This design was run with modified .lib files in place of the original ASAP7 PDK's. Gate delays, capacitances and power were changed (see the excerpt below), so these are not the results of the original ASAP7. The PDK's .lef, .gds and wire RC files are unchanged.

`config.mk`:
```
export PLATFORM = asap7
export DESIGN_NAME = adc_sar_core
export DESIGN_NICKNAME = d
export VERILOG_FILES = /design/src/rtl/adc_sar_core.sv
export SDC_FILE = /design/constraint.sdc
export NUM_CORES = 1
export LEC_CHECK = 0
export ABC_AREA = 1
export BUFFER_PORTS_ARGS = -buffer_cell BUFx2_ASAP7_75t_R
export CORE_AREA = 1.5 1.5 8.8 14.4
export CORNER = TC
export CTS_BUF_LIST = BUFx4_ASAP7_75t_R BUFx8_ASAP7_75t_R
export DETAILED_ROUTE_END_ITERATION = 16
export DIE_AREA = 0 0 10.3 15.9
export GPL_ROUTABILITY_DRIVEN = 0
export GPL_TIMING_DRIVEN = 0
export PLACE_DENSITY = 0.78
export SLEW_MARGIN = 30
export SYNTH_ARGS = -nofsm -noshare
export SYNTH_HDL_FRONTEND = slang
export SYNTH_SLANG_ARGS = --single-unit
export TC_NLDM_LIB_FILES = /design/modified/asap7sc7p5t_AO_RVT_TT_nldm_211120.lib /design/modified/asap7sc7p5t_INVBUF_RVT_TT_nldm_220122.lib /design/modified/asap7sc7p5t_OA_RVT_TT_nldm_211120.lib /design/modified/asap7sc7p5t_SIMPLE_RVT_TT_nldm_211120.lib /design/modified/asap7sc7p5t_SEQ_RVT_TT_nldm_220123.lib
```
`constraint.sdc`:
```
# times in ps, capacitances in fF
create_clock -name PCLK -period 380 [get_ports PCLK]
set_input_delay 19 -clock PCLK [delete_from_list [all_inputs] [get_ports PCLK]]
set_output_delay 19 -clock PCLK [all_outputs]
set_load 2 [all_outputs]
```
`src/rtl/adc_sar_core.sv`:
```
// adc_sar_core: digital sequencer for a 12-bit SAR ADC macro.
//
// Decodes ADC_CTRL {opm[1:0], cal} and runs power-up, optional offset calibration and
// free-running successive-approximation conversions against the analog comparator.
//
// Optional feature macro: ADC_SAR_CORE_OFFSET_CAL_EN
//   defined   -> CAL_SAR state runs, offset is measured and subtracted (clamped at 0)
//   undefined -> CAL_SAR skipped, no offset register, ADC_B is the raw code
//
// Ports:
//   PCLK       in   clock, rising edge
//   PRESET     in   synchronous active-high reset
//   ADC_CTRL   in   {opm[1:0], cal}; opm == 0 powers down
//   COMP_IN    in   comparator result, 1 = analog input >= DAC_CODE
//   DAC_CODE   out  trial code to the capacitive DAC
//   SAMPLE     out  sample/hold switch enable
//   CAL_SHORT  out  input short to reference ground during calibration
//   ADC_PWON   out  macro powered and settled
//   ADC_RDY    out  calibrated, conversions valid
//   ADC_B      out  last (offset-corrected) result, held between updates
//   EOC        out  one-cycle pulse when ADC_B updates
module adc_sar_core #(
    parameter int unsigned PWON_CYCLES   = 16,
    parameter int unsigned CAL_CYCLES    = 32,
    parameter int unsigned SAMPLE_CYCLES = 2
) (
    input  logic        PCLK,
    input  logic        PRESET,
    input  logic [2:0]  ADC_CTRL,
    input  logic        COMP_IN,
    output logic [11:0] DAC_CODE,
    output logic        SAMPLE,
    output logic        CAL_SHORT,
    output logic        ADC_PWON,
    output logic        ADC_RDY,
    output logic [11:0] ADC_B,
    output logic        EOC
);

    typedef enum logic [2:0] {
        StOff,
        StPwup,
        StCalSettle,
        StCalSar,
        StSample,
        StConv,
        StDone
    } state_e;

    state_e      state_q;
    logic [7:0]  cnt_q;
    logic [3:0]  bit_q;
    logic [11:0] raw_q;
    logic        cal_q;
    logic        cal_pend_q;

    logic        run;
    logic        cal_rise;
    logic        last_bit;
    logic [11:0] bit_mask;
    logic [11:0] decided;
    logic [11:0] next_trial;
    logic [11:0] corrected;

    assign run      = (ADC_CTRL[2:1] != 2'b00);
    assign cal_rise = ADC_CTRL[0] & ~cal_q;
    assign last_bit = (bit_q == 4'd0);
    assign bit_mask = 12'd1 << bit_q;

    // DAC_CODE already holds the decided bits plus the bit under trial; keep or drop it.
    assign decided    = COMP_IN ? DAC_CODE : (DAC_CODE & ~bit_mask);
    assign next_trial = decided | (bit_mask >> 1);

`ifdef ADC_SAR_CORE_OFFSET_CAL_EN
    logic [11:0] offset_q;

    always_comb begin
        corrected = 12'h000;
        if (raw_q >= offset_q) begin
            corrected = raw_q - offset_q;
        end
    end
`else
    assign corrected = raw_q;
`endif

    always_ff @(posedge PCLK) begin
        if (PRESET) begin
            state_q    <= StOff;
            cnt_q      <= 8'd0;
            bit_q      <= 4'd0;
            raw_q      <= 12'h000;
            cal_q      <= 1'b0;
            cal_pend_q <= 1'b0;
            DAC_CODE   <= 12'h000;
            SAMPLE     <= 1'b0;
            CAL_SHORT  <= 1'b0;
            ADC_PWON   <= 1'b0;
            ADC_RDY    <= 1'b0;
            ADC_B      <= 12'h000;
            EOC        <= 1'b0;
`ifdef ADC_SAR_CORE_OFFSET_CAL_EN
            offset_q   <= 12'h000;
`endif
        end else begin
            cal_q <= ADC_CTRL[0];
            EOC   <= 1'b0;
            if (cal_rise && ADC_RDY) begin
                cal_pend_q <= 1'b1;
            end

            if (!run) begin
                // Power-down wins from any state; an in-flight conversion is dropped.
                state_q    <= StOff;
                DAC_CODE   <= 12'h000;
                SAMPLE     <= 1'b0;
                CAL_SHORT  <= 1'b0;
                ADC_PWON   <= 1'b0;
                ADC_RDY    <= 1'b0;
                cal_pend_q <= 1'b0;
            end else begin
                case (state_q)
                    StOff: begin
                        state_q <= StPwup;
                        cnt_q   <= 8'd0;
                    end

                    StPwup: begin
                        if (cnt_q == 8'(PWON_CYCLES - 1)) begin
                            state_q    <= StCalSettle;
                            ADC_PWON   <= 1'b1;
                            CAL_SHORT  <= 1'b1;
                            cnt_q      <= 8'd0;
                            cal_pend_q <= 1'b0;
                        end else begin
                            cnt_q <= cnt_q + 8'd1;
                        end
                    end

                    StCalSettle: begin
                        if (cnt_q == 8'(CAL_CYCLES - 1)) begin
`ifdef ADC_SAR_CORE_OFFSET_CAL_EN
                            state_q  <= StCalSar;
                            DAC_CODE <= 12'h800;
                            bit_q    <= 4'd11;
`else
                            state_q   <= StSample;
                            CAL_SHORT <= 1'b0;
                            ADC_RDY   <= 1'b1;
                            SAMPLE    <= 1'b1;
                            cnt_q     <= 8'd0;
`endif
                        end else begin
                            cnt_q <= cnt_q + 8'd1;
                        end
                    end

`ifdef ADC_SAR_CORE_OFFSET_CAL_EN
                    StCalSar: begin
                        if (last_bit) begin
                            offset_q  <= decided;
                            DAC_CODE  <= 12'h000;
                            CAL_SHORT <= 1'b0;
                            ADC_RDY   <= 1'b1;
                            SAMPLE    <= 1'b1;
                            state_q   <= StSample;
                            cnt_q     <= 8'd0;
                        end else begin
                            DAC_CODE <= next_trial;
                            bit_q    <= bit_q - 4'd1;
                        end
                    end
`endif

                    StSample: begin
                        if (cnt_q == 8'(SAMPLE_CYCLES - 1)) begin
                            SAMPLE   <= 1'b0;
                            DAC_CODE <= 12'h800;
                            bit_q    <= 4'd11;
                            state_q  <= StConv;
                        end else begin
                            cnt_q <= cnt_q + 8'd1;
                        end
                    end

                    StConv: begin
                        if (last_bit) begin
                            raw_q    <= decided;
                            DAC_CODE <= 12'h000;
                            state_q  <= StDone;
                        end else begin
                            DAC_CODE <= next_trial;
                            bit_q    <= bit_q - 4'd1;
                        end
                    end

                    StDone: begin
                        ADC_B <= corrected;
                        EOC   <= 1'b1;
                        cnt_q <= 8'd0;
                        // A cal request seen this very edge also counts.
                        if (cal_pend_q || (cal_rise && ADC_RDY)) begin
                            state_q    <= StCalSettle;
                            ADC_RDY    <= 1'b0;
                            CAL_SHORT  <= 1'b1;
                            cal_pend_q <= 1'b0;
                        end else begin
                            state_q <= StSample;
                            SAMPLE  <= 1'b1;
                        end
                    end

                    default: begin
                        state_q  <= StOff;
                        DAC_CODE <= 12'h000;
                    end
                endcase
            end
        end
    end

endmodule

```
`asap7_excerpts/config.mk`:
```
# Excerpt of asap7/config.mk
# The design's config.mk overrides what is set with ?=.
export DONT_USE_CELLS          = *x1p*_ASAP7* *xp*_ASAP7*
export DONT_USE_CELLS          += SDF* ICG*
export PLACE_DENSITY ?= 0.60
export MIN_ROUTING_LAYER       ?= M2
export MIN_CLK_ROUTING_LAYER   ?= M4
export MAX_ROUTING_LAYER       ?= M7
```
`asap7_excerpts/tech.lef`:
```
# Excerpt of asap7/lef/asap7_tech_1x_201209.lef
LAYER M2
  TYPE ROUTING ;
  DIRECTION HORIZONTAL ;
  WIDTH 0.018 ;
  PITCH 0.045 0.036 ;
END M2
LAYER M3
  TYPE ROUTING ;
  DIRECTION VERTICAL ;
  PITCH 0.036 ;
  WIDTH 0.018 ;
END M3
LAYER M4
  TYPE ROUTING ;
  DIRECTION HORIZONTAL ;
  PITCH 0.048 ;
  WIDTH 0.024 ;
END M4
LAYER M5
  TYPE ROUTING ;
  DIRECTION VERTICAL ;
  PITCH 0.048 ;
  WIDTH 0.024 ;
END M5
LAYER M6
  TYPE ROUTING ;
  DIRECTION HORIZONTAL ;
  PITCH 0.064 ;
  WIDTH 0.032 ;
END M6
LAYER M7
  TYPE ROUTING ;
  DIRECTION VERTICAL ;
  PITCH 0.064 ;
  WIDTH 0.032 ;
  TYPE ROUTING ;
  DIRECTION VERTICAL ;
END M7
# Excerpt of asap7/lef/asap7sc7p5t_28_R_1x_220121a.lef
SITE asap7sc7p5t
  CLASS CORE ;
  SIZE 0.054 BY 0.270 ;
END asap7sc7p5t
```
`asap7_excerpts/setRC.tcl`:
```
# Excerpt of asap7/setRC.tcl
# kohm/um and fF/um, for estimates until the routed wires are extracted.
set_layer_rc -layer M2 -resistance 4.62311E-02 -capacitance 1.84542E-01
set_layer_rc -layer M3 -resistance 3.63251E-02 -capacitance 1.53955E-01
set_layer_rc -layer M4 -resistance 2.03083E-02 -capacitance 1.89434E-01
set_layer_rc -layer M5 -resistance 1.93005E-02 -capacitance 1.71593E-01
set_layer_rc -layer M6 -resistance 1.18619E-02 -capacitance 1.76146E-01
set_layer_rc -layer M7 -resistance 1.25311E-02 -capacitance 1.47030E-01
set_wire_rc -signal -resistance 3.23151E-02 -capacitance 1.73323E-01
set_wire_rc -clock -resistance 5.13971E-02 -capacitance 1.44549E-01
```
`asap7_excerpts/modified/cells.lib`:
```
/* modified .lib (not the original values) */
/* Excerpt of the modified library that the flow read. It holds, for a selection of cell families,
   the type with the most instances after synthesis (run 1). Some cells of the worst setup path
   after layout (run 1) are included. Some of that path's arcs have their delay table, with only the
   index points near the path's slews and loads. Further tables are examples, with their first few
   index points only. Units and nominal conditions, the same in each file, are given once. Other
   cells, attributes and tables are omitted. */
/* /design/modified/asap7sc7p5t_AO_RVT_TT_nldm_211120.lib (modified) */
library (asap7sc7p5t_AO_RVT_TT_nldm_211120) {
  delay_model : table_lookup;
  capacitive_load_unit (1,ff);
  leakage_power_unit : "1pW";
  time_unit : "1ps";
  voltage_unit : "1V";
  nom_voltage : 0.7;
  lu_table_template (delay_template_7x7_x1) {
    variable_1 : input_net_transition;
    variable_2 : total_output_net_capacitance;
  }
  power_lut_template (power_template_7x7_x1) {
    variable_1 : input_transition_time;
    variable_2 : total_output_net_capacitance;
  }
  cell (AOI21x1_ASAP7_75t_R) {
    area : 0.11664;
    leakage_power () {
      value : 163.777;
    }
    pin (Y) {
      direction : output;
      function : "(!A1 * !B) + (!A2 * !B)";
      max_capacitance : 23.04;
      timing () {
        related_pin : "A1";
        timing_sense : negative_unate;
        timing_type : combinational;
        cell_rise (delay_template_7x7_x1) {
          index_1 ("20, 40");
          index_2 ("1.44, 2.88, 5.76");
          values ( \
            "20.9422, 28.2669, 42.7164", \
            "25.6498, 34.3738, 49.222" \
          );
        }
      }
      timing () {
        related_pin : "A2";
        timing_sense : negative_unate;
        timing_type : combinational;
        cell_fall (delay_template_7x7_x1) {
          index_1 ("20, 40, 80");
          index_2 ("0.36, 0.72, 1.44");
          values ( \
            "12.2979, 13.9254, 16.969", \
            "15.5719, 17.6286, 21.3098", \
            "19.8656, 22.568, 27.4197" \
          );
        }
      }
      internal_power () {
        related_pin : "B";
        when : "(!A1 * !A2)";
        rise_power (power_template_7x7_x1) {
          index_1 ("5, 10, 20");
          index_2 ("0.36, 0.72");
          values ( \
            "0.16995, 0.172595", \
            "0.166101, 0.16939", \
            "0.165926, 0.165885" \
          );
        }
      }
    }
    pin (A1) {
      direction : input;
      capacitance : 0.878891;
    }
    pin (A2) {
      direction : input;
      capacitance : 0.760998;
    }
    pin (B) {
      direction : input;
      capacitance : 0.896152;
    }
  }
}
/* /design/modified/asap7sc7p5t_INVBUF_RVT_TT_nldm_220122.lib (modified) */
library (asap7sc7p5t_INVBUF_RVT_TT_nldm_211120) {
  lu_table_template (delay_template_7x7_x1) {
    variable_1 : input_net_transition;
    variable_2 : total_output_net_capacitance;
  }
  cell (BUFx2_ASAP7_75t_R) {
    area : 0.0729;
    leakage_power () {
      value : 137.79;
    }
    pin (Y) {
      direction : output;
      function : "A";
      max_capacitance : 92.16;
    }
    pin (A) {
      direction : input;
      capacitance : 0.523593;
    }
  }
  cell (BUFx6f_ASAP7_75t_R) {
    area : 0.1458;
    pin (Y) {
      direction : output;
      function : "A";
      max_capacitance : 184.32;
      timing () {
        related_pin : "A";
        timing_sense : positive_unate;
        timing_type : combinational;
        cell_rise (delay_template_7x7_x1) {
          index_1 ("40, 80, 160");
          index_2 ("5.76, 11.52");
          values ( \
            "33.1727, 38.4034", \
            "41.607, 46.9288", \
            "52.8282, 58.4209" \
          );
        }
      }
    }
    pin (A) {
      direction : input;
      capacitance : 1.17881;
    }
  }
  cell (INVx1_ASAP7_75t_R) {
    area : 0.04374;
    leakage_power () {
      value : 60.3674;
    }
    pin (Y) {
      direction : output;
      function : "!A";
      max_capacitance : 46.08;
    }
    pin (A) {
      direction : input;
      capacitance : 0.564134;
    }
  }
  cell (INVx2_ASAP7_75t_R) {
    area : 0.05832;
    pin (Y) {
      direction : output;
      function : "!A";
      max_capacitance : 92.16;
      timing () {
        related_pin : "A";
        timing_sense : negative_unate;
        timing_type : combinational;
        cell_fall (delay_template_7x7_x1) {
          index_1 ("40, 80");
          index_2 ("1.44, 2.88, 5.76");
          values ( \
            "13.4818, 18.4839, 25.9277", \
            "17.5902, 24.5095, 34.9253" \
          );
        }
      }
    }
    pin (A) {
      direction : input;
      capacitance : 1.08546;
    }
  }
}
/* /design/modified/asap7sc7p5t_OA_RVT_TT_nldm_211120.lib (modified) */
library (asap7sc7p5t_OA_RVT_TT_nldm_211120) {
  lu_table_template (delay_template_7x7_x1) {
    variable_1 : input_net_transition;
    variable_2 : total_output_net_capacitance;
  }
  cell (OAI21x1_ASAP7_75t_R) {
    area : 0.11664;
    leakage_power () {
      value : 270.364;
    }
    pin (Y) {
      direction : output;
      function : "(!A1 * !A2) + (!B)";
      max_capacitance : 46.08;
      timing () {
        related_pin : "A1";
        timing_sense : negative_unate;
        timing_type : combinational;
        cell_rise (delay_template_7x7_x1) {
          index_1 ("5, 10");
          index_2 ("0.72, 1.44");
          values ( \
            "14.051, 17.9267", \
            "16.1141, 20.0287" \
          );
        }
      }
    }
    pin (A1) {
      direction : input;
      capacitance : 0.990036;
    }
    pin (A2) {
      direction : input;
      capacitance : 0.847722;
    }
    pin (B) {
      direction : input;
      capacitance : 1.11311;
    }
  }
}
/* /design/modified/asap7sc7p5t_SIMPLE_RVT_TT_nldm_211120.lib (modified) */
library (asap7sc7p5t_SIMPLE_RVT_TT_nldm_211120) {
  lu_table_template (delay_template_7x7_x1) {
    variable_1 : input_net_transition;
    variable_2 : total_output_net_capacitance;
  }
  power_lut_template (power_template_7x7_x1) {
    variable_1 : input_transition_time;
    variable_2 : total_output_net_capacitance;
  }
  cell (AND3x1_ASAP7_75t_R) {
    area : 0.08748;
    leakage_power () {
      value : 105.798;
    }
    pin (Y) {
      direction : output;
      function : "(A * B * C)";
      max_capacitance : 46.08;
      timing () {
        related_pin : "A";
        timing_sense : positive_unate;
        timing_type : combinational;
        cell_rise (delay_template_7x7_x1) {
          index_1 ("5, 10, 20");
          index_2 ("0.72, 1.44, 2.88");
          values ( \
            "40.0829, 47.0046, 58.8422", \
            "42.4542, 49.4625, 61.1641", \
            "47.6991, 54.506, 66.3229" \
          );
        }
      }
    }
    pin (A) {
      direction : input;
      capacitance : 0.454111;
    }
    pin (B) {
      direction : input;
      capacitance : 0.425822;
    }
    pin (C) {
      direction : input;
      capacitance : 0.425263;
    }
  }
  cell (NAND2x1_ASAP7_75t_R) {
    area : 0.08748;
    leakage_power () {
      value : 135.029;
    }
    pin (Y) {
      direction : output;
      function : "(!A) + (!B)";
      max_capacitance : 46.08;
      timing () {
        related_pin : "B";
        timing_sense : negative_unate;
        timing_type : combinational;
        cell_rise (delay_template_7x7_x1) {
          index_1 ("20, 40, 80, 160");
          index_2 ("1.44, 2.88");
          values ( \
            "32.7208, 44.1704", \
            "43.899, 58.2781", \
            "59.8582, 79.3377", \
            "82.4682, 109.244" \
          );
        }
      }
    }
    pin (A) {
      direction : input;
      capacitance : 1.01989;
    }
    pin (B) {
      direction : input;
      capacitance : 1.02004;
    }
  }
  cell (NOR2x1_ASAP7_75t_R) {
    area : 0.08748;
    leakage_power () {
      value : 134.583;
    }
    pin (Y) {
      direction : output;
      function : "(!A * !B)";
      max_capacitance : 46.08;
      timing () {
        related_pin : "B";
        timing_sense : negative_unate;
        timing_type : combinational;
        cell_fall (delay_template_7x7_x1) {
          index_1 ("40, 80");
          index_2 ("0.72, 1.44, 2.88, 5.76");
          values ( \
            "18.6395, 23.8808, 31.9692, 44.4004", \
            "24.6298, 31.6718, 42.8274, 59.4172" \
          );
        }
      }
      internal_power () {
        related_pin : "B";
        rise_power (power_template_7x7_x1) {
          index_1 ("5, 10");
          index_2 ("0.72, 1.44, 2.88");
          values ( \
            "0.134568, 0.137205, 0.1391", \
            "0.130301, 0.13436, 0.135485" \
          );
        }
      }
    }
    pin (A) {
      direction : input;
      capacitance : 0.991346;
    }
    pin (B) {
      direction : input;
      capacitance : 1.00701;
    }
  }
  cell (OR2x2_ASAP7_75t_R) {
    area : 0.08748;
    leakage_power () {
      value : 183.227;
    }
    pin (Y) {
      direction : output;
      function : "(A) + (B)";
      max_capacitance : 92.16;
      timing () {
        related_pin : "A";
        timing_sense : positive_unate;
        timing_type : combinational;
        cell_rise (delay_template_7x7_x1) {
          index_1 ("5, 10, 20");
          index_2 ("1.44, 2.88, 5.76");
          values ( \
            "31.7732, 37.5668, 47.9308", \
            "34.8027, 40.6237, 50.9925", \
            "40.5855, 46.3313, 56.6958" \
          );
        }
      }
    }
    pin (A) {
      direction : input;
      capacitance : 0.385105;
    }
    pin (B) {
      direction : input;
      capacitance : 0.395781;
    }
  }
  cell (XOR2x2_ASAP7_75t_R) {
    area : 0.16038;
    leakage_power () {
      value : 318.262;
    }
    pin (Y) {
      direction : output;
      function : "(A * !B) + (!A * B)";
      max_capacitance : 92.16;
      timing () {
        related_pin : "A";
        timing_sense : positive_unate;
        timing_type : combinational;
        when : "!B";
        cell_rise (delay_template_7x7_x1) {
          index_1 ("5, 10, 20");
          index_2 ("1.44, 2.88, 5.76");
          values ( \
            "37.6276, 44.0091, 54.9459", \
            "39.5981, 45.9752, 56.9118", \
            "43.2518, 49.5991, 60.4976" \
          );
        }
      }
    }
    pin (A) {
      direction : input;
      capacitance : 0.644586;
    }
    pin (B) {
      direction : input;
      capacitance : 0.680422;
    }
  }
}
/* /design/modified/asap7sc7p5t_SEQ_RVT_TT_nldm_220123.lib (modified) */
library (asap7sc7p5t_SEQ_RVT_TT_nldm_220123) {
  lu_table_template (delay_template_7x7) {
    variable_1 : input_net_transition;
    variable_2 : total_output_net_capacitance;
  }
  power_lut_template (passive_power_template_7x1) {
    variable_1 : input_transition_time;
  }
  cell (DFFHQNx1_ASAP7_75t_R) {
    area : 0.2916;
    leakage_power () {
      value : 441.095;
    }
    pin (QN) {
      direction : output;
      function : "IQN";
      max_capacitance : 46.08;
      timing () {
        related_pin : "CLK";
        timing_sense : non_unate;
        timing_type : rising_edge;
        cell_fall (delay_template_7x7) {
          index_1 ("20, 40, 80");
          index_2 ("0.72, 1.44, 2.88");
          values ( \
            "95.2687, 105.158, 120.874", \
            "105.924, 115.798, 131.51", \
            "120.492, 130.42, 146.141" \
          );
        }
      }
    }
    pin (CLK) {
      direction : input;
      capacitance : 0.417768;
      internal_power () {
        when : "(!D * !QN)";
        fall_power (passive_power_template_7x1) {
          index_1 ("5, 10, 20");
          values ( \
            "0.550884, 0.547589, 0.541926" \
          );
        }
      }
    }
    pin (D) {
      direction : input;
      capacitance : 0.491763;
    }
    ff (IQN,IQNN) {
      clocked_on : "CLK";
      next_state : "!D";
    }
  }
}
```
# results with the modified .lib
# --- Use of the excerpt's cells after synthesis (run 1) ---
synth_cell_usage:
  columns: ["cell_type", "n", "total_area_um2"]
  rows:
  - ["INVx1", 88, 3.849]
  - ["NOR2x1", 60, 5.249]
  - ["AOI21x1", 59, 6.882]
  - ["DFFHQNx1", 58, 16.913]
  - ["BUFx2", 12, 0.875]
  - ["OAI21x1", 11, 1.283]
  - ["AND3x1", 10, 0.875]
  - ["INVx2", 9, 0.525]
  - ["NAND2x1", 7, 0.612]
  - ["BUFx6f", 5, 0.729]
  - ["XOR2x2", 3, 0.481]
  - ["OR2x2", 1, 0.087]
  - ["other types (19)", 91, 11.285]
  - ["all cells", 414, 49.645]

# --- Worst setup path after layout (run 1), arc by arc ---
# Loads are pin plus wire capacitance. Wire resistance can move a delay away from a plain table lookup.
layout_launch:
  path_type: "flip-flop to flip-flop"
  launch_clk_at_ps: 75.8
layout_path_arcs:
  columns: ["cell_type", "pins", "edges", "wire_delay_in_ps", "in_slew_ps", "load_fF", "arc_delay_ps", "out_arrival_ps"]
  rows:
  - ["DFFHQNx1", "CLK -> QN", "rise -> fall", 0.0, 24.5, 2.71, 121.3, 197.1]
  - ["NAND2x1", "B -> Y", "fall -> rise", 0.3, 64.6, 1.93, 59.6, 257.0]
  - ["NOR2x1", "B -> Y", "rise -> fall", 0.2, 66.7, 2.24, 34.6, 291.9]
  - ["AOI21x1", "A1 -> Y", "fall -> rise", 0.1, 38.1, 3.85, 38.6, 330.6]
  - ["INVx2", "A -> Y", "rise -> fall", 0.4, 53.6, 3.34, 21.7, 352.7]
  - ["AOI21x1", "A1 -> Y", "fall -> rise", 0.3, 25.5, 2.37, 27.1, 380.1]
  - ["BUFx6f", "A -> Y", "rise -> rise", 0.2, 52.0, 9.02, 38.0, 418.3]
  - ["AOI21x1", "A2 -> Y", "rise -> fall", 1.3, 24.1, 1.12, 16.5, 436.1]
  - ["INVx2", "A -> Y", "fall -> rise", 0.0, 29.9, 2.38, 16.9, 453.0]
  - ["NOR3x1", "B -> Y", "rise -> fall", 0.2, 19.5, 0.67, 18.4, 471.6]
layout_path_end:
  t_arrival_ps: 471.7
  required_ps: 447.5
  setup_slack_ps: -24.2

# results with the modified .lib
==> impl_metrics.env, run 1 <==
export IMPL_status="complete, but fails checks"
export IMPL_violations="setup timing"
export IMPL_relSlewSlack=0.686
export IMPL_synth_nets=420
export IMPL_start_util=0.541
export IMPL_critPathArrivalTime_ps=472
export IMPL_tns_ps=-226
export IMPL_ys_seq_area_frac=0.341
export IMPL_dieWidth_um=10.3
export IMPL_wl_m4_um=47
export IMPL_total_power_uw=486
export IMPL_syn_area_per_cell_sq_um=0.120
export IMPL_cts_tree="built"
export IMPL_crit_path_end_kind="flop"
export IMPL_cts_sinks=58
export IMPL_clk_pin_slew_ps=24
export IMPL_drcViolationCount=0
export IMPL_cts_buffer_depth=2
export IMPL_crit_family="flip-flops"
export IMPL_finalHoldViolations=0
export IMPL_mappedNetlistArea_sq_um=49.6
export IMPL_seq_power_share=0.392
export IMPL_start_kind="flop"
export IMPL_yosysMostFrequentCell="INVx1"
export IMPL_use_m2=0.122
export IMPL_postLayoutCellArea_sq_um=61.8
export IMPL_overflow=0
export IMPL_detail_route_vias_per_cell=5.73
export IMPL_grtUsagem3=0.177
export IMPL_dp_hpwl_um=672
export IMPL_powerDensity_nw_per_um2=7860
export IMPL_die_h_um=15.9
export IMPL_placed_cell_area_sq_um=54.9
export IMPL_required_ps=447
export IMPL_dr_wl_m3_um=546
export IMPL_dieArea_sq_um=164
export IMPL_htree_levels=3
export IMPL_ioPinCount=35
export IMPL_num_fill_cells=476
export IMPL_p_leak_uw=0.0843
export IMPL_wl_m2_um=309
export IMPL_maxSlewViolCount=0
export IMPL_yosysTopAreaCell="DFFHQNx1"
export IMPL_grt_pass1_wl_um=1520
export IMPL_ant_nets=0
export IMPL_clk_latency_ps=76
export IMPL_synth_top_area_frac=0.341
export IMPL_grt_pass1_vias=3422
export IMPL_cp_max_fo=5
export IMPL_rows=47
export IMPL_max_freq_mhz=2470
export IMPL_p_comb_frac=0.325
export IMPL_tightest_slew_ps=101
export IMPL_drt_total_wl_um=930
export IMPL_ys_ff_latch=58
export IMPL_p_switching_uw=164
export IMPL_cp_slowest_stage_delay_ps=121
export IMPL_initialDrtViolationCount=37
export IMPL_wl_per_cell_um=1.54
export IMPL_busiest_layer="M3"
export IMPL_synthTopCellsByArea="DFFHQNx1 (34%), AOI21x1 (14%), NOR2x1 (11%), INVx1 (7.8%), AO21x1 (6.0%)"
export IMPL_track_usage=0.0715
export IMPL_vias=3459
export IMPL_synth_ff_type="DFFHQNx1"
export IMPL_grt_max_degree=11
export IMPL_yosysWarnings=1
export IMPL_cp_slowest_cell="DFFHQNx1"
export IMPL_num_antenna_cells=0
export IMPL_critPathKind="reg2reg"
export IMPL_power_share_switching=0.337
export IMPL_finalCritPeriodShare=1.06
export IMPL_max_cap_violations=0
export IMPL_pre_cts_ws_ps=-58.0
export IMPL_setup_viol=21
export IMPL_internal_power_uw=322
export IMPL_area_growth_pct=24.4
export IMPL_place_inst=541
export IMPL_holdCritPathClass="in2reg"
export IMPL_ys_top_cells_by_count="INVx1 (88), NOR2x1 (60), AOI21x1 (59)"
export IMPL_yosysUniqueCellTypes=31
export IMPL_io_buffers=33
export IMPL_m4_usage=0.0198
export IMPL_skew_ps=4.84
export IMPL_rsz0062_at_grt="true"
export IMPL_cts_buffers=9
export IMPL_root_buffer="BUFx4"
export IMPL_layout_nets=511
export IMPL_core_area_sq_um=91.8
export IMPL_path_common_cell="AOI21x1"
export IMPL_drive_gt1_frac=0.325
export IMPL_fin_crit_ps=404
export IMPL_vdd_drop_max_mv=2.32
export IMPL_path_cells="NAND2x1 -> NOR2x1 -> AOI21x1 -> INVx2 -> AOI21x1 -> BUFx6f -> AOI21x1 -> INVx2 -> NOR3x1"
export IMPL_drt_pass1_iter_count=2
export IMPL_synth_cells=414
export IMPL_clkPwrFrac=0.283
export IMPL_async_flop_share=0
export IMPL_worst_path_buf_inv=3
export IMPL_setup_ws_ps=-24.2
export IMPL_stdcell_count=604
-- worst paths after layout --
kind	start	endpoint	slack, ps	cells past startpoint
max	cnt_q[7]$_SDFFE_PP0P_	cnt_q[6]$_SDFFE_PP0P_	-24	9
min reg2reg	ADC_B[0]$_SDFFE_PP0P_	ADC_B[0]$_SDFFE_PP0P_	93	1
max reg2reg	cnt_q[7]$_SDFFE_PP0P_	cnt_q[6]$_SDFFE_PP0P_	-24	9
min	ADC_CTRL[0]	cal_q$_SDFF_PP0_	14	6
-- layer usage --
layer  part of all wire  vias to the layer above
M7                    0                        -
M6                    0                        0
M5                0.029                        0
M4                0.051                       30
M3                 0.59                      113
M2                 0.33                     1838
M1                    -                     1478
-- final cells by class --
class | instances | area (sq um) | share of cell area
clock inverters | 4 | 0.292 | 0.00472
multi-input cells | 234 | 26.6 | 0.430
well taps | 94 | 2.74 | 0.0444
plain buffers | 22 | 2.38 | 0.0385
clock buffers | 12 | 1.44 | 0.0234
repair buffers | 81 | 6.79 | 0.110
flip-flops and latches | 58 | 16.9 | 0.274
inverters | 99 | 4.64 | 0.0751
-- registers in the layout, summed over array words and instances, names as in the netlist --
signal      cells
ADC_B          12
DAC_CODE       12
corrected      12
cnt_q           8
bit_q           4
state_q         3
ADC_PWON        1
ADC_RDY         1
CAL_SHORT       1
EOC             1
SAMPLE          1
cal_pend_q      1
cal_q           1
-- power groups by stage --
stage | Sequential, uW | Combinational [uW] | Clock (uW)
after floorplan | 199 | 105 | 0
after global placement | 199 | 118 | 0
after detailed placement | 199 | 120 | 0
after CTS | 191 | 143 | 139
after global routing | 191 | 164 | 145
final | 191 | 158 | 137
-- metrics by stage --
stage / utilization / hold WS [ps]
after floorplan: - / 15.2
after global placement: 0.598 / 39.9
after detailed placement: 0.598 / 41.7
after CTS: 0.654 / 10.6
after global routing: 0.673 / 10.9
final: 0.673 / 13.6
-- layout by cell type (no fill, tap or decap), types with 2 or more instances in the layout --
cell type | synthesis | routed
INVx1 | 88 | 83
AOI21x1 | 59 | 59
DFFHQNx1 | 58 | 57
NOR2x1 | 60 | 53
BUFx2 | 12 | 47
BUFx3 | 4 | 41
AO21x1 | 34 | 34
BUFx6f | 5 | 14
AOI211x1 | 14 | 14
INVx2 | 9 | 13
OAI21x1 | 11 | 11
AND3x1 | 10 | 10
NOR3x1 | 11 | 10
NOR2x2 | 2 | 9
BUFx4 | 0 | 9
NAND2x1 | 7 | 7
INVx3 | 1 | 5
OA21x2 | 5 | 5
AND2x2 | 4 | 4
NOR3x2 | 2 | 3
XOR2x2 | 3 | 3
BUFx8 | 0 | 3
NAND2x2 | 2 | 2
INVx4 | 1 | 2
AND4x1 | 2 | 2
AO31x2 | 2 | 2
-- logic make-up (layout without fill, tap and decap cells) --
logic type,Yosys count,after routing,synth area share
buffers and inverters,122,218,0.135
xor gates and xnor gates,4,4,0.0129
and+or+nand+nor,102,102,0.209
AOI/OAI and AO/OA,128,128,0.302
DFF,58,58,0.341
-- worst min-delay path, delay by kind of cell --
family / cells / cell delay [ps]
AND/OR/NAND/NOR: 1 / 10
buffers and inverters: 5 / 90
-- timing repair --
| action | 4_1_cts | 5_1_grt |
|---|---|---|
| resized for setup | 18 | 19 |
| setup endpoints to repair | 49 | 50 |
| gates cloned | 4 | 0 |
| setup buffers | 24 | 13 |
| hold endpoints to repair | 11 | 0 |
| hold buffers | 7 | 0 |
| pin swaps | 16 | 9 |
No activity file was read; power rests on OpenSTA's default activity.
==> run 2: changes to the inputs <==
- ABC_AREA: 1 -> 0
- CORE_AREA: 1.5 1.5 8.8 14.4 -> 1.5 1.5 8.8 14.3
- DIE_AREA: 0 0 10.3 15.9 -> 0 0 10.3 15.8
- PLACE_DENSITY: 0.78 -> 0.77
# results with the modified .lib
==> run 2 against run 1 <==
The run still ends with setup timing unresolved; synthesized area down 2.1%; clock skew about the same; clock power barely moved.
==> impl_metrics.env, run 2 <==
export IMPL_holdPathStages=4
export IMPL_start_kind="flop"
export IMPL_synth_nets=410
export IMPL_syn_area_per_cell_sq_um=0.120
export IMPL_worst_path_buf_inv=0
export IMPL_grt_pass1_vias=3727
export IMPL_drive_gt1_frac=0.487
export IMPL_tightest_slew_ps=140
export IMPL_clk_latency_ps=75
export IMPL_dieArea_sq_um=163
export IMPL_ys_top_cells_by_count="DFFHQNx1 (58), INVx1 (55), BUFx2 (43)"
export IMPL_rows=46
export IMPL_clkPwrFrac=0.244
export IMPL_max_cap_violations=0
export IMPL_finalHoldViolations=0
export IMPL_cts_tree="built"
export IMPL_p_switching_uw=177
export IMPL_maxSlewViolCount=0
export IMPL_ioPinCount=35
export IMPL_required_ps=450
export IMPL_htree_levels=3
export IMPL_multi_input_area_sq_um=26.0
export IMPL_relSlewSlack=0.562
export IMPL_final_common_cell="DFFHQNx1"
export IMPL_final_cell_mix="DFFHQNx1 (58), BUFx3 (57), INVx1 (53), BUFx2 (47), OA211x2 (29)"
export IMPL_synthTopCellsByArea="DFFHQNx1 (35%), OA211x2 (7.0%), BUFx2 (6.4%), NAND2x1 (5.4%), INVx1 (4.9%)"
export IMPL_power_share_switching=0.314
export IMPL_wl_per_cell_um=1.92
export IMPL_detail_route_vias_per_cell=6.65
export IMPL_async_flop_share=0
export IMPL_start_util=0.541
export IMPL_track_usage=0.0851
export IMPL_post_route_util=0.676
export IMPL_setup_ws_ps=-80.5
export IMPL_endpoint="cnt_q[7]$_SDFFE_PP0P_"
export IMPL_cts_buffers=9
export IMPL_critPathArrivalTime_ps=530
export IMPL_die_h_um=15.8
export IMPL_yosysMostFrequentCell="DFFHQNx1"
export IMPL_p_leak_uw=0.0958
export IMPL_num_fill_cells=458
export IMPL_ys_seq_area_frac=0.348
export IMPL_num_antenna_cells=0
export IMPL_postLayoutCellArea_sq_um=60.8
export IMPL_rsz0062_at_grt="true"
export IMPL_skew_ps=4.79
export IMPL_synth_top_area_frac=0.348
export IMPL_io_buffers=32
export IMPL_r2r_slack_ps=-80
export IMPL_hold_start="ADC_CTRL[0]"
export IMPL_cts_buffer_depth=2
export IMPL_powerDensity_nw_per_um2=9250
export IMPL_path_common_cell="OR3x1"
export IMPL_grt_max_degree=11
export IMPL_r2r_start="cnt_q[1]$_SDFFE_PP0P_"
export IMPL_fin_crit_ps=460
export IMPL_grt_pass1_wl_um=1770
export IMPL_initialDrtViolationCount=70
export IMPL_mappedNetlistArea_sq_um=48.6
export IMPL_placed_cell_area_sq_um=54.2
export IMPL_path_depth=5
export IMPL_finalCritPeriodShare=1.21
export IMPL_path_cells="OR4x1 -> OR2x2 -> OR3x1 -> OR3x1 -> AND3x2"
export IMPL_layout_nets=490
export IMPL_ys_ff_latch=58
export IMPL_core_area_sq_um=89.9
export IMPL_drt_pass1_iter_count=4
export IMPL_internal_power_uw=385
export IMPL_max_freq_mhz=2170
export IMPL_critPathKind="reg2reg"
export IMPL_worstReg2RegEnd="cnt_q[7]$_SDFFE_PP0P_"
export IMPL_cp_slowest_stage_delay_ps=129
export IMPL_dp_hpwl_um=769
export IMPL_seqCellArea_sq_um=16.9
export IMPL_area_growth_pct=25.0
export IMPL_cp_slowest_cell="DFFHQNx1"
export IMPL_root_buffer="BUFx4"
export IMPL_cp_max_fo=6
export IMPL_crit_start="cnt_q[1]$_SDFFE_PP0P_"
export IMPL_status="complete, but fails checks"
export IMPL_pre_cts_ws_ps=-120
export IMPL_violations="setup timing"
export IMPL_yosysWarnings=1
export IMPL_p_comb_frac=0.398
export IMPL_synth_ff_type="DFFHQNx1"
export IMPL_setup_viol=55
export IMPL_whs_ps=13.1
export IMPL_drcViolationCount=0
export IMPL_crit_path_end_kind="flop"
export IMPL_clk_pin_slew_ps=24
export IMPL_ant_nets=0
export IMPL_synth_cells=404
export IMPL_crit_family="simple AND/OR/NAND/NOR gates"
export IMPL_overflow=0
export IMPL_vdd_drop_max_mv=2.37
export IMPL_rr_worst_depth=5
export IMPL_seq_power_share=0.358
export IMPL_cts_sinks=58
export IMPL_vias=3861
export IMPL_yosysTopAreaCell="DFFHQNx1"
export IMPL_total_power_uw=562
export IMPL_dieWidth_um=10.3
export IMPL_holdCritPathClass="in2reg"
export IMPL_drt_total_wl_um=1110
export IMPL_yosysUniqueCellTypes=40
[run 2: area by class of cell]
cell class | instances | area share
buffer | 29 | 0.0480
clock buffer | 14 | 0.0259
clock inverter | 2 | 0.00216
inverter | 56 | 0.0425
multi-input combinational | 238 | 0.427
sequential | 58 | 0.278
tap | 92 | 0.0441
timing repair buffer | 92 | 0.132
[run 2: cells by family (layout without fill, tap and decap cells)]
| kind of cell | after synthesis | count (layout) | synth area share |
|---|---|---|---|
| simple gates | 121 | 121 | 0.232 |
| flops | 58 | 58 | 0.348 |
| buf+inv | 108 | 193 | 0.141 |
| xor+xnor | 2 | 2 | 0.00660 |
| compound gates | 115 | 115 | 0.273 |
[run 2: how the worst min path moves through the flow]
| stage | to | slack, ps |
|---|---|---|
| after global placement | cnt_q[2]$_SDFFE_PP0P_ | 54 |
| after floorplan | cal_q$_SDFF_PP0_ | 33 |
| final | cal_q$_SDFF_PP0_ | 13 |
| after CTS | cal_q$_SDFF_PP0_ | 9 |
| after global routing | cal_q$_SDFF_PP0_ | 8 |
| after detailed placement | cnt_q[1]$_SDFFE_PP0P_ | 54 |
[run 2: metrics by stage]
| stage | TNS (ps) | instances |
|---|---|---|
| global route | -2931 | 581 |
| global placement | -3573 | 528 |
| finish | -2454 | 581 |
| CTS | -2081 | 582 |
| floorplan | -2058 | 404 |
| detailed placement | -3708 | 528 |
[run 2: per-layer routing]
| metal | track usage | up-vias | wire length [um] |
|---|---|---|---|
| M2 | 0.130 | 2062 | 322 |
| M6 | 0 | 0 | 0 |
| M3 | 0.222 | 223 | 671 |
| M5 | 0.0329 | 0 | 53 |
| M7 | 0 | - | 0 |
| M4 | 0.0196 | 58 | 65 |
| M1 | - | 1518 | - |
[run 2: timing repair]
item / in CTS / in global routing
setup endpoints to repair: 57 / 57
hold buffers: 4 / 0
endpoints found under the hold margin: 9 / 0
gates cloned: 6 / 0
pin swaps: 45 / 34
gates resized for setup: 43 / 4
setup buffers: 49 / 3
[run 2: worst register-to-register path, stage by stage, from the launching register on]
cell      delay, ps
DFFHQNx1        129
OR4x1           103
OR2x2            60
OR3x1            64
OR3x1            59
AND3x2           41
[run 2: power groups by stage]
stage	Combinational, uW	Sequential [uW]	Clock (uW)
2_1_floorplan	143	209	0
3_3_place_gp	165	210	0
3_5_place_dp	166	211	0
4_1_cts	216	201	139
5_1_grt	232	202	144
6_report	224	201	137
